**src/rtl/os_chan_arbiter.sv**
```systemverilog
// os_chan_arbiter: round-robin scheduler that merges N_CHAN sample sources,
// each with a one-deep holding register, onto the single-issue oversample
// filter input (dv/chan/data, one sample per cycle, no backpressure).
// Source handshake: a sample transfers on a clock edge where src_valid[i] and
// src_ready[i] are both high; src_ready is combinational from state and reset.
// Optional build macro: OS_ARB_OVERRUN_EN adds sticky per-source overrun flags.
module os_chan_arbiter #(
    parameter int                    N_CHAN           = 4,
    parameter int                    W_CHAN           = 5,
    parameter int                    W_DATA           = 18,
    parameter int                    W_WR_ADDR        = 16,
    parameter int                    W_WR_CHAN        = 5,
    parameter int                    W_WR_DATA        = 49,
    parameter logic [W_WR_ADDR-1:0]  ARB_EN_ADDR      = 16'h0040,
    parameter logic [W_WR_ADDR-1:0]  ARB_OVR_CLR_ADDR = 16'h0041,
    parameter logic [N_CHAN-1:0]     EN_INIT          = '1
) (
    input  logic                       clk_in,
    input  logic                       rst_in,
    input  logic [N_CHAN-1:0]          src_valid,
    input  logic [N_CHAN*W_DATA-1:0]   src_data,
    output logic [N_CHAN-1:0]          src_ready,
    input  logic                       wr_en,
    input  logic [W_WR_ADDR-1:0]       wr_addr,
    input  logic [W_WR_CHAN-1:0]       wr_chan,
    input  logic [W_WR_DATA-1:0]       wr_data,
    output logic                       dv_out,
    output logic [W_CHAN-1:0]          chan_out,
    output logic [W_DATA-1:0]          data_out,
    output logic [N_CHAN-1:0]          overrun_out
);

    logic [N_CHAN-1:0]   pend_q, pend_d;
    logic [N_CHAN-1:0]   en_mask_q, en_mask_d;
    logic [W_CHAN-1:0]   rr_ptr_q, rr_ptr_d;
    logic [W_DATA-1:0]   hold_q [N_CHAN];
    logic [W_DATA-1:0]   hold_d [N_CHAN];
    logic                dv_q, dv_d;
    logic [W_CHAN-1:0]   chan_q, chan_d;
    logic [W_DATA-1:0]   data_q, data_d;

    logic [N_CHAN-1:0]   req;
    logic [2*N_CHAN-1:0] req_dbl;
    logic [N_CHAN-1:0]   req_rot;
    logic [W_CHAN-1:0]   grant_ofs;
    logic [W_CHAN:0]     grant_sum;
    logic [W_CHAN-1:0]   grant_idx;
    logic                grant_vld;
    logic [N_CHAN-1:0]   grant;
    logic [W_DATA-1:0]   issue_data;
    logic [N_CHAN-1:0]   ready;
    logic [N_CHAN-1:0]   accept;
    logic                en_wr;
    logic                cfg_unused;

    // wr_chan is part of the shared endpoint bus but carries nothing for us.
    assign cfg_unused = ^{wr_chan, wr_data};

    assign req       = pend_q & en_mask_q;
    assign en_wr     = wr_en && (wr_addr == ARB_EN_ADDR);
    assign ready     = {N_CHAN{!rst_in}} & (~pend_q | grant | ~en_mask_q);
    assign accept    = src_valid & ready & en_mask_q;
    assign src_ready = ready;

    // Round-robin pick: rotate requests so rr_ptr lands at bit 0, take the
    // lowest set bit, then map the offset back to an absolute channel.
    always_comb begin
        req_dbl   = {req, req} >> rr_ptr_q;
        req_rot   = req_dbl[N_CHAN-1:0];
        grant_vld = 1'b0;
        grant_ofs = '0;
        for (int k = 0; k < N_CHAN; k++) begin
            if (!grant_vld && req_rot[k]) begin
                grant_vld = 1'b1;
                grant_ofs = W_CHAN'(k);
            end
        end
        grant_sum = {1'b0, rr_ptr_q} + {1'b0, grant_ofs};
        if (grant_sum >= (W_CHAN+1)'(N_CHAN)) begin
            grant_sum = grant_sum - (W_CHAN+1)'(N_CHAN);
        end
        grant_idx = grant_sum[W_CHAN-1:0];
        grant     = '0;
        if (grant_vld) begin
            grant = {{(N_CHAN-1){1'b0}}, 1'b1} << grant_idx;
        end
    end

    // Select the held sample of the granted channel (one-hot mux).
    always_comb begin
        issue_data = '0;
        for (int k = 0; k < N_CHAN; k++) begin
            if (grant[k]) begin
                issue_data = hold_q[k];
            end
        end
    end

    // Next state: issue, accept (a same-cycle grant+accept keeps pend set),
    // and mask writes that drop samples of newly disabled channels.
    always_comb begin
        dv_d      = grant_vld;
        chan_d    = chan_q;
        data_d    = data_q;
        rr_ptr_d  = rr_ptr_q;
        en_mask_d = en_mask_q;
        if (grant_vld) begin
            chan_d   = grant_idx;
            data_d   = issue_data;
            rr_ptr_d = (grant_idx == W_CHAN'(N_CHAN-1)) ? '0 : grant_idx + 1'b1;
        end
        pend_d = (pend_q & ~grant) | accept;
        if (en_wr) begin
            en_mask_d = wr_data[N_CHAN-1:0];
            pend_d    = pend_d & wr_data[N_CHAN-1:0];
        end
    end

    // Holding registers load on accept.
    always_comb begin
        for (int k = 0; k < N_CHAN; k++) begin
            hold_d[k] = accept[k] ? src_data[k*W_DATA +: W_DATA] : hold_q[k];
        end
    end

    // Control and output registers with synchronous reset.
    always_ff @(posedge clk_in) begin
        if (rst_in) begin
            pend_q    <= '0;
            en_mask_q <= EN_INIT;
            rr_ptr_q  <= '0;
            dv_q      <= 1'b0;
            chan_q    <= '0;
            data_q    <= '0;
        end else begin
            pend_q    <= pend_d;
            en_mask_q <= en_mask_d;
            rr_ptr_q  <= rr_ptr_d;
            dv_q      <= dv_d;
            chan_q    <= chan_d;
            data_q    <= data_d;
        end
    end

    // Sample storage needs no reset: it is only read while pend is set.
    always_ff @(posedge clk_in) begin
        hold_q <= hold_d;
    end

    assign dv_out   = dv_q;
    assign chan_out = chan_q;
    assign data_out = data_q;

`ifdef OS_ARB_OVERRUN_EN
    logic [N_CHAN-1:0] ovr_q, ovr_d;
    logic              ovr_clr;

    assign ovr_clr = wr_en && (wr_addr == ARB_OVR_CLR_ADDR);

    // Sticky stall flags; a new stall wins over a same-cycle clear.
    always_comb begin
        ovr_d = ovr_q;
        if (ovr_clr) begin
            ovr_d = ovr_d & ~wr_data[N_CHAN-1:0];
        end
        ovr_d = ovr_d | (src_valid & ~ready);
    end

    // Overrun flag register.
    always_ff @(posedge clk_in) begin
        if (rst_in) begin
            ovr_q <= '0;
        end else begin
            ovr_q <= ovr_d;
        end
    end

    assign overrun_out = ovr_q;
`else
    assign overrun_out = '0;
`endif

endmodule
```
**config.mk**
```make
export PLATFORM = ihp-sg13g2
export DESIGN_NAME = os_chan_arbiter
export DESIGN_NICKNAME = d
export VERILOG_FILES = /design/src/rtl/os_chan_arbiter.sv
export SDC_FILE = /design/constraint.sdc
export NUM_CORES = 1
export LEC_CHECK = 0
export BUFFER_PORTS_ARGS = -buffer_cell sg13g2_buf_4
export CAP_MARGIN = 20
export CORE_MARGIN = 22
export CORE_UTILIZATION = 54
export DETAILED_ROUTE_END_ITERATION = 10
export HOLD_SLACK_MARGIN = 0.06
export PLACE_DENSITY_LB_ADDON = 0.05
export REMOVE_ABC_BUFFERS = 1
export SYNTH_ARGS = -nofsm -noshare
export SYNTH_HDL_FRONTEND = slang
export SYNTH_SLANG_ARGS = --single-unit
```
**constraint.sdc**
```tcl
create_clock -name clk_in -period 2.1 [get_ports clk_in]
set_clock_uncertainty 0.05 [all_clocks]
set_input_delay 0.42 -clock clk_in [delete_from_list [all_inputs] [get_ports clk_in]]
set_output_delay 0.42 -clock clk_in [all_outputs]
set_load 0.01 [all_outputs]
```
== Word-level counts from Yosys, hierarchy flattened ==
Index checks and enable logic that the tools add are counted.
W data, S select, Z words.

* Register bits after elaboration: 109
* Bits in latches: 0
* Bits in writable memories: 0
* ROM bits: 0
* Input port bits: 149
* Output and inout bits: 32
* Memories: 0

* Add/sub/neg operators: 3
* Multiply operators: 0
* Divide/modulo/power cells: 0
* Magnitude comparators: 1
* Equal/unequal tests: 2
* Shift-type cells: 2
* Muxes and demuxes: 15
* Bitwise logic cells: 12
* Reductions and logical operators: 8

{| class="wikitable"
|+ Operators with widths
! kind !! count
|-
| $mux W18 || 4
|-
| $and A4 B4 Y4 || 6
|-
| $mux W5 || 4
|-
| $eq A16 B7 Y1 const B || 1
|-
| $not A4 Y4 || 3
|-
| $or A4 B4 Y4 || 3
|-
| $mux W4 || 2
|-
| $shr A8 B5 Y4 || 1
|-
| $add A5 B5 Y6 || 1
|-
| $ge A6 B3 Y1 const B || 1
|-
| $add A5 B1 Y5 const B || 1
|-
| $eq A5 B2 Y1 const B || 1
|-
| $mux W1 || 5
|-
| $shl A1 B5 Y4 const A || 1
|-
| $sub A5 B3 Y5 const B || 1
|-
| $logic_and A1 B1 Y1 || 4
|-
| $logic_not A1 Y1 || 4
|}

== Longest topological paths before layout ==
Gate-level depths: netlist (run 1).

* Depth after elaboration: 25
* Gate-level depth with buffers: 13
* Gate-level depth less buffers: 8

== Worst setup path after synthesis (run 1) ==
No wires, ideal clock.

* Kind: register to output
* Start point: reg pend_q[0]
* End point: out src_ready[2]
* Arrival time: 1.278 ns
* Required time: 1.630 ns
* Setup slack: 0.352 ns
* Cell stages (with the launch flop): 11
* Cell sequence: dfrbpq_1 -> and2_2 -> buf_8 -> mux4_1 -> and3_1 -> buf_4 -> a21oi_1 -> a21o_1 -> buf_2 -> a22oi_1 -> a21oi_1

* Word-level cells in the longest chain between the ends: 20
* Elaborated cells on any way between the ends: 24
* Those cells by class: add/sub: 2; order compare: 1; shift: 2; mux: 9; bitwise: 4; reduce/logical: 6

{| class="wikitable"
|+ RTL lines
! what !! line !! source
|-
| start, declared || 33 || <nowiki>logic [N_CHAN-1:0] pend_q, pend_d;</nowiki>
|-
| start signal, assigned || 136 || <nowiki>pend_q <= pend_d;</nowiki>
|-
| $and A4 B4 Y4 * || 59 || <nowiki>assign req = pend_q & en_mask_q;</nowiki>
|-
| $shr A8 B5 Y4 * || 68 || <nowiki>req_dbl = {req, req} >> rr_ptr_q;</nowiki>
|-
| $mux W1 || 73 || <nowiki>if (!grant_vld && req_rot[k]) begin</nowiki>
|-
| $logic_not A1 Y1 || 73 ||
|-
| $logic_and A1 B1 Y1 || 73 ||
|-
| $mux W1 || 73 ||
|-
| $logic_not A1 Y1 || 73 ||
|-
| $logic_and A1 B1 Y1 || 73 ||
|-
| (+3 left out) || - ||
|-
| $mux W5 || 73 ||
|-
| $add A5 B5 Y6 || 78 || <nowiki>grant_sum = {1'b0, rr_ptr_q} + {1'b0, grant_ofs};</nowiki>
|-
| $sub A5 B3 Y5 or $ge A6 B3 Y1 (tied branches) || 80, 79 ||
|-
| $mux W5 || 79 || <nowiki>if (grant_sum >= (W_CHAN+1)'(N_CHAN)) begin</nowiki>
|-
| $shl A1 B5 Y4 || 85 || <nowiki>grant = {{(N_CHAN-1){1'b0}}, 1'b1} << grant_idx;</nowiki>
|-
| $mux W4 * || 84 || <nowiki>if (grant_vld) begin</nowiki>
|-
| $or A4 B4 Y4 * (2 in a row) || 61 || <nowiki>assign ready = {N_CHAN{!rst_in}} & (~pend_q | grant | ~en_mask_q);</nowiki>
|-
| $and A4 B4 Y4 * || 61 ||
|-
| end, declared || 22 || <nowiki>output logic [N_CHAN-1:0] src_ready,</nowiki>
|}

Every way passes the cells marked *; elsewhere a longest branch is shown, timed or not.

== Final worst setup path (run 1) ==
* Start point: reg pend_q[0]
* End point: out src_ready[1]

The elaborated chain is that of the path after synthesis.

==> results.yml, run 1 <==
final_layout:
  drive_gt1_share_pct: 24.2
  syn2layout_area_growth_pct: 39.3
  final_cell_mix: "buf_4, tiehi, dfrbpq_1"
  mostFrequentLayoutCell: "buf_4"
  layout.nets: 1057
  design_area_mm2: 0.0148
  diodes: 0
worst_setup_path:
  critPathArrivalTime_ps: 1820
  cp_max_fo: 5
  r2r-end: "hold_q[41]$_DFFE_PP_"
  cp_data_required_time_ps: 1630
  critPathLaunchType: "register"
  endpoint_kind: "output pin"
  rrSetupSlack_ps: 30
  critical_path_class: "register to output pin"
  worstReg2RegStart: "pend_q[0]$_SDFF_PP0_"
  r2r_cells: 12
floorplan:
  fp.dieW_um: 184
  io_pins: 181
  fp.dieH_um: 184
  tap-cell-count: 0
  initial_core_util_pct: 55.8
  core_mm2: 0.0191
  rows: 36
  die_area_mm2: 0.0340
min_path:
  worstHoldPathCells: 1
  whs_endpoint: "rr_ptr_q[2]$_SDFFE_PP0P_"
  hp-class: "register to register"
  holdCritStartpoint: "rr_ptr_q[2]$_SDFFE_PP0P_"
logic_synthesis:
  synthSimpleGateAreaFrac_pct: 15.4
  syn_avg_cell_area_um2: 18.6
  synth_seq_cells: 109
  yosys-mux-area-fraction_pct: 16.1
  synth-seq-area-share_pct: 50.2
  synth-xor-area-share_pct: 0.136
  yosysUniqueCellTypes: 37
  synthCells: 571
  synth_comb_area_leader: "multiplexers"
  synth_area_leader_cell: "dfrbpq_1"
  ys_warn_count: 1
  synth_area_mm2: 0.0106
  synthTopCellsByArea: "dfrbpq_1, mux2_1, o21ai_1, nand2_1, a21oi_1"
  netlist.area_leader.share_pct: 50.2
  synth_compound_area_share_pct: 10.7
status:
  violations: "fanout limit, setup timing"
  status: "finished, violations left"
place:
  hpwl_mm: 18.9
  portBuffers: 126
  place_ws_ps: -37.5
  placed_area_mm2: 0.0132
  gp_congestion: 0.535
clocking:
  cts.sinks: 109
  cts_tree: "built"
  cts.path.max_buffers: 2
  worstSkewPairLatency_ps: 300
  clkTransAtPathRegs_ps: 30
  htree_levels: 4
  cts-root-buf: "buf_8"
  cts_buffers: 17
routing:
  finalWirelength_mm: 25.9
  viasPerCell: 5.83
  dr.pass1.iters: 5
  wl_per_cell_um: 28.5
  final_antenna_net_count: 0
  drt_iter0_markers: 291
  routed-via-count: 5301
  drc: 0
timing:
  fin_crit_sh_pct: 109
  relSlewSlack_pct: 82.9
  timing.fmax_ghz: 0.437
  drv_fanout: 1
  fin_tns_setup_ps: -642
  hold_violations: 0
  fin_ws_ps: -187
  setup_viol: 4
  rsz0062_at_grt: "yes"
  fin_crit_ps: 2290
  worst_pin_slew_ps: 429
  holdWs_ps: 231
  slew_viol_final: 0
grt:
  grt_pass1_wl_mm: 38.5
  antenna_found_initial: 0
  grt_util_all_layers_pct: 10.2
  grt_max_degree: 17
  overflow: 0
  grt_pass1_vias: 5393
pwr:
  ir_drop_mv: 6.38
  power.leakage_uw: 0.401
  power_density_mw_per_mm2: 615
job:
  drv_cap: 0
cells by family after synthesis:
| kind of cell | after synthesis |
|---|---|
| simple gates | 174 |
| compound gates | 114 |
| flops | 109 |
| mux | 93 |
| buf+inv | 78 |
| other cells | 2 |
| xor+xnor | 1 |
sequential cells by signal (all words and copies together), names as in the netlist:
name	cells
en_mask_q	4
rr_ptr_q	5
dv_out	1
data_out	18
hold_q	72
chan_out	5
pend_q	4
area by class of cell:
class | count | area, um^2
repair buffers | 255 | 3150
fillers | 754 | 4260
multi-input cells | 382 | 4550
tie cells | 113 | 820
inverters | 30 | 169
clock buffers | 17 | 749
clock inverters | 3 | 16.3
flip-flops and latches | 109 | 5360
metal layers:
layer / wire, um / track usage, %
Metal2: 14100 / 27.1
Metal3: 10300 / 14.8
Metal4: 1520 / 0.240
Metal5: 0 / 0
synthesized netlist by cell type, drive strengths merged:
| cell type | number |
|---|---|
| dfrbpq | 109 |
| mux2 | 92 |
| o21ai | 59 |
| nand2 | 53 |
| buf | 48 |
| a21oi | 38 |
| inv | 30 |
| nand3 | 27 |
| and3 | 22 |
| nand4 | 21 |
| and2 | 13 |
| nor2 | 11 |
| nand2b | 8 |
| a21o | 7 |
| a221oi | 7 |
| nor4 | 6 |
| nand3b | 4 |
| a22oi | 3 |
| or2 | 3 |
| or4 | 2 |
| and4 | 1 |
| mux4 | 1 |
| nor2b | 1 |
| nor3 | 1 |
| or3 | 1 |
| tiehi | 1 |
| tielo | 1 |
| xnor2 | 1 |
where the power goes:
part	internal [uW]	switching [uW]
combinational	1740	1600
clock	1140	591
sequential	3750	268
total	6640	2460
critical path, stage by stage (launching register included):
cell and delay, ps:
dfrbpq_2 200, and2_2 140, and3_2 180, a221oi_1 80, buf_2 100, o21ai_1 150
buf_1 130, a21o_1 120, nand3_1 160, a21oi_1 130, buf_4 120
what timing repair did:
item | in CTS | in global routing
setup endpoints to repair | 22 | 89
hold buffers | 0 | 0
resized for setup | 32 | 41
pin swaps | 22 | 28
setup buffers | 47 | 32
per-stage QoR:
stage	util [%]	std cells	total power, uW
2_1_floorplan	-	634	5700
3_5_place_dp	69.2	817	6730
6_report	77.7	909	9100
5_1_grt	77.7	909	9530
3_3_place_gp	69.2	817	6640
4_1_cts	75.5	884	8700
worst max-delay path by stage:
| stage | start | endpoint | slack [ps] | cells after the start |
|---|---|---|---|---|
| 6_report | pend_q[0]$_SDFF_PP0_ | src_ready[1] | -190 | 10 |
| 5_1_grt | pend_q[0]$_SDFF_PP0_ | src_ready[2] | -270 | 11 |
| 4_1_cts | pend_q[1]$_SDFF_PP0_ | src_ready[1] | -20 | 8 |
| 3_5_place_dp | rr_ptr_q[1]$_SDFFE_PP0P_ | hold_q[39]$_DFFE_PP_ | -40 | 9 |
| 3_3_place_gp | rr_ptr_q[0]$_SDFFE_PP0P_ | hold_q[50]$_DFFE_PP_ | 60 | 9 |
| 2_1_floorplan | rr_ptr_q[0]$_SDFFE_PP0P_ | hold_q[36]$_DFFE_PP_ | -590 | 7 |
(Power assumes the default switching activity.)
==> inputs of run 2 (changes only) <==
Settings changed: CORE_UTILIZATION 54 to 25.
==> results.yml, run 2 (synthesis results as in run 1) <==
clocking:
  worstSkewPairLatency_ps: 310
  cts_buffers: 17
  htree_levels: 4
  clkTransAtPathRegs_ps: 30
  cts-root-buf: "buf_8"
  cts.sinks: 109
  cts_tree: "built"
  ctsHoldBuffers: 0
  cts.path.max_buffers: 2
grt:
  grt_max_degree: 17
  antenna_found_initial: 0
  overflow: 0
  grt_pass1_vias: 5380
  grt_pass1_wl_mm: 39.9
  grt_util_all_layers_pct: 5.84
timing:
  setup_viol: 4
  worst_pin_slew_ps: 294
  fin_crit_sh_pct: 107
  hold_violations: 0
  drv_fanout: 1
  fin_tns_setup_ps: -527
  fin_ws_ps: -150
  rsz0062_at_grt: "yes"
  fin_crit_ps: 2250
  timing.fmax_ghz: 0.444
  slew_viol_final: 0
  holdWs_ps: 223
  relSlewSlack_pct: 88.3
place:
  gp_congestion: 0.500
  portBuffers: 126
  place_inst: 840
  hpwl_mm: 21.7
floorplan:
  tap-cell-count: 0
  rows: 54
  core_mm2: 0.0420
  die_area_mm2: 0.0626
  fp.dieH_um: 250
  fp.dieW_um: 250
  io_pins: 181
  initial_core_util_pct: 25.3
final_layout:
  mostFrequentLayoutCell: "buf_4"
  largest_register: "hold_q"
  final_cell_mix: "buf_4, tiehi, dfrbpq_1"
  largest_register_ff_count: 72
  post-route-util_pct: 35.1
  drive_gt1_share_pct: 22.5
  layout.nets: 1050
  final_cells: 902
  syn2layout_area_growth_pct: 38.7
  fillCellCount: 2764
  diodes: 0
routing:
  final_antenna_net_count: 0
  finalWirelength_mm: 26.9
  routed-via-count: 4882
  drc: 0
  drt_iter0_markers: 170
  wl_metal2_mm: 14.6
  dr_wl_metal3_mm: 12.1
  wl_per_cell_um: 29.9
  viasPerCell: 5.41
  dr.pass1.iters: 4
  route.metal4.wl_um: 241
worst_setup_path:
  critPathLaunchType: "register"
  cp-startpoint: "en_mask_q[3]$_SDFFE_PP1P_"
  r2r_cells: 13
  cp_data_required_time_ps: 1630
  critical_path_class: "register to output pin"
  worstReg2RegStart: "en_mask_q[3]$_SDFFE_PP1P_"
  endpoint_kind: "output pin"
  cp_max_fo: 4
  critPathArrivalTime_ps: 1780
status:
  status: "finished, violations left"
  violations: "fanout limit, setup timing"
job:
  drv_cap: 0
pwr:
  power_density_mw_per_mm2: 605
  power_uw: 8930
  power.leakage_uw: 1.79
  ir_drop_mv: 10.2
min_path:
  holdCritStartpoint: "chan_out[4]$_SDFFE_PP0P_"
  hp-class: "register to register"
  worstHoldPathCells: 1
run 2: cell count changes in the layout (fill, tap and decap cells not counted), sizes merged:
cell	delta
buf	-7
run 2: cell type report:
| type | count | area [um^2] | share of cell area, % |
|---|---|---|---|
| timing repair buffer | 248 | 3130 | 21.2 |
| clock inverter | 3 | 16.3 | 0.111 |
| multi-input combinational | 382 | 4520 | 30.6 |
| sequential | 109 | 5350 | 36.2 |
| clock buffer | 17 | 749 | 5.08 |
| inverter | 30 | 169 | 1.14 |
| tie | 113 | 820 | 5.56 |
run 2: critical path, cell delays in order (launching register included):
cell,delay [ps]
dfrbpq_2,200
buf_2,80
nand3b_1,140
nand3b_1,210
nand4_1,120
buf_1,100
a221oi_1,40
o21ai_1,220
nand3_1,170
a21oi_2,120
buf_8,100
run 2: power breakdown:
| group | switching (uW) | total [uW] | internal [uW] |
|---|---|---|---|
| registers | 262 | 4010 | 3750 |
| clock network | 620 | 1770 | 1150 |
| logic | 1530 | 3150 | 1630 |
| total | 2410 | 8930 | 6520 |
run 2: per-stage QoR:
step | cell area (um^2) | worst slack, ps
floorplan | 10800 | -592
global placement | 13400 | -74.8
detailed placement | 13400 | -89.4
CTS | 14600 | -130
global route | 14800 | -255
finish | 14800 | -150
run 2: layer usage:
metal	vias up	GRT usage, %	share of wire [%]
Metal1	2651	-	-
Metal2	2172	14.4	54
Metal3	59	9.46	45
Metal4	0	0	0.89
Metal5	-	0	0
run 2: final timing paths:
kind                                                 end  slack (ps)
worst max register to register      hold_q[51]$_DFFE_PP_          70
worst min register to register  chan_out[4]$_SDFFE_PP0P_         220
worst max-delay path                        src_ready[1]        -150
worst min-delay path            chan_out[4]$_SDFFE_PP0P_         220
run 2: timing repair:
| item | CTS | global route |
|---|---|---|
| pin swaps | 49 | 17 |
| endpoints found under the hold margin | 0 | 0 |
| endpoints found under the setup margin | 48 | 77 |
| gates resized for setup | 26 | 19 |
| setup buffers | 51 | 14 |
==> inputs of run 3 (changes only) <==
Settings changed: CORE_ASPECT_RATIO set to 0.6.
==> results.yml, run 3 (synthesis results as in run 1) <==
final_layout:
  layout.nets: 1068
  mostFrequentLayoutCell: "buf_4"
  largest_register: "hold_q"
  diodes: 0
  largest_register_ff_count: 72
  post-route-util_pct: 35.4
  seq_area_mm2: 0.00535
  final_cell_mix: "buf_4, tiehi, dfrbpq_1"
  multi_input_area_mm2: 0.00452
  fillCellCount: 2704
  drive_gt1_share_pct: 23.3
  syn2layout_area_growth_pct: 40.7
routing:
  drc: 0
  dr.pass1.iters: 6
  finalWirelength_mm: 27.4
  routed-via-count: 4979
  wl_per_cell_um: 29.8
  drt_iter0_markers: 160
  final_antenna_net_count: 0
  viasPerCell: 5.41
floorplan:
  io_pins: 181
  core_mm2: 0.0422
  initial_core_util_pct: 25.2
  fp.dieW_um: 310
  tap-cell-count: 0
  rows: 42
  fp.dieH_um: 204
  die_area_mm2: 0.0632
timing:
  timing.fmax_ghz: 0.429
  relSlewSlack_pct: 90.5
  drv_fanout: 1
  setup_viol: 39
  rsz0062_at_grt: "yes"
  worst_pin_slew_ps: 239
  fin_crit_sh_pct: 111
  slew_viol_final: 0
  fin_crit_ps: 2330
  fin_ws_ps: -234
  hold_violations: 0
  fin_tns_setup_ps: -4030
pwr:
  power_density_mw_per_mm2: 609
  power_uw: 9110
  ir_drop_mv: 13.3
  power.leakage_uw: 1.81
clocking:
  cts_buffers: 17
  cts-root-buf: "buf_8"
  cts.path.max_buffers: 2
  worstSkewPairLatency_ps: 310
  htree_levels: 4
  ctsHoldBuffers: 0
  cts.sinks: 109
  cts_tree: "built"
  clkTransAtPathRegs_ps: 30
job:
  drv_cap: 0
place:
  hpwl_mm: 21.2
  portBuffers: 126
  gp_congestion: 0.509
grt:
  grt_pass1_vias: 5389
  overflow: 0
  antenna_found_initial: 0
  grt_pass1_wl_mm: 40.1
  grt_max_degree: 17
  grt_util_all_layers_pct: 5.75
worst_setup_path:
  endpoint_kind: "output pin"
  cp_data_required_time_ps: 1630
  critical_path_class: "register to output pin"
  critPathLaunchType: "register"
  critPathArrivalTime_ps: 1860
  cp_max_fo: 3
status:
  violations: "fanout limit, setup timing"
  status: "finished, violations left"
min_path:
  hp-class: "register to register"
## run 3: changes by cell type in the layout (fill, tap and decap cells not counted), sizes merged
cell	before	now
buf	265	283
## run 3: metal layers
layer / wire [um] / share of wire (%) / GRT usage, % / vias up
Metal5: 0 / 0 / 0 / -
Metal4: 386 / 1.4 / 0.0613 / 0
Metal3: 12600 / 46 / 9.95 / 90
Metal2: 14500 / 53 / 13.3 / 2207
Metal1: - / - / - / 2682
## run 3: where the power goes
part           switching [uW]  internal (uW)  total (uW)
clock                     637           1150        1790
combinational            1580           1730        3310
sequential                264           3750        4010
## run 3: final timing paths
path / from / end / slack (ps) / cells past startpoint
min: chan_out[4]$_SDFFE_PP0P_ / chan_out[4]$_SDFFE_PP0P_ / 230 / 1
max: pend_q[1]$_SDFF_PP0_ / src_ready[0] / -230 / 11
min reg2reg: chan_out[4]$_SDFFE_PP0P_ / chan_out[4]$_SDFFE_PP0P_ / 230 / 1
max reg2reg: pend_q[1]$_SDFF_PP0_ / data_out[0]$_SDFFE_PP0P_ / -190 / 18
## run 3: per-stage QoR
stage          std cells  setup slack [ps]  cell area [um^2]  hold WS (ps)
2_1_floorplan        634              -592             10800           214
3_3_place_gp         835             -42.6             13400           218
3_5_place_dp         835             -7.84             13400           221
4_1_cts              897              -177             14600           217
5_1_grt              920              -338             15000           213
6_report             920              -234             15000           226
## run 3: repair_timing
action / 4_1_cts / 5_1_grt
setup buffers: 42 / 26
pin swaps: 30 / 29
gates resized for setup: 22 / 28
endpoints found under the setup margin: 27 / 92
endpoints found under the hold margin: 0 / 0
gates cloned: 0 / 0
## run 3: cell type report
class | instances | share of cell area [%]
clock inverters | 3 | 0.109
tie cells | 113 | 5.48
inverters | 30 | 1.13
clock buffers | 17 | 5.01
multi-input cells | 382 | 30.2
flip-flops and latches | 109 | 35.7
repair buffers | 266 | 22.4
## run 3: worst max-delay path, cell delays in order, from the launching register on
cell and delay, ps:
dfrbpq_1 180, buf_2 80, nand3b_1 50, buf_4 100, a21o_1 140, nand4_1 180, or4_1 210, buf_1 80
a221oi_1 230, a21oi_2 90, a21oi_2 100, buf_8 100
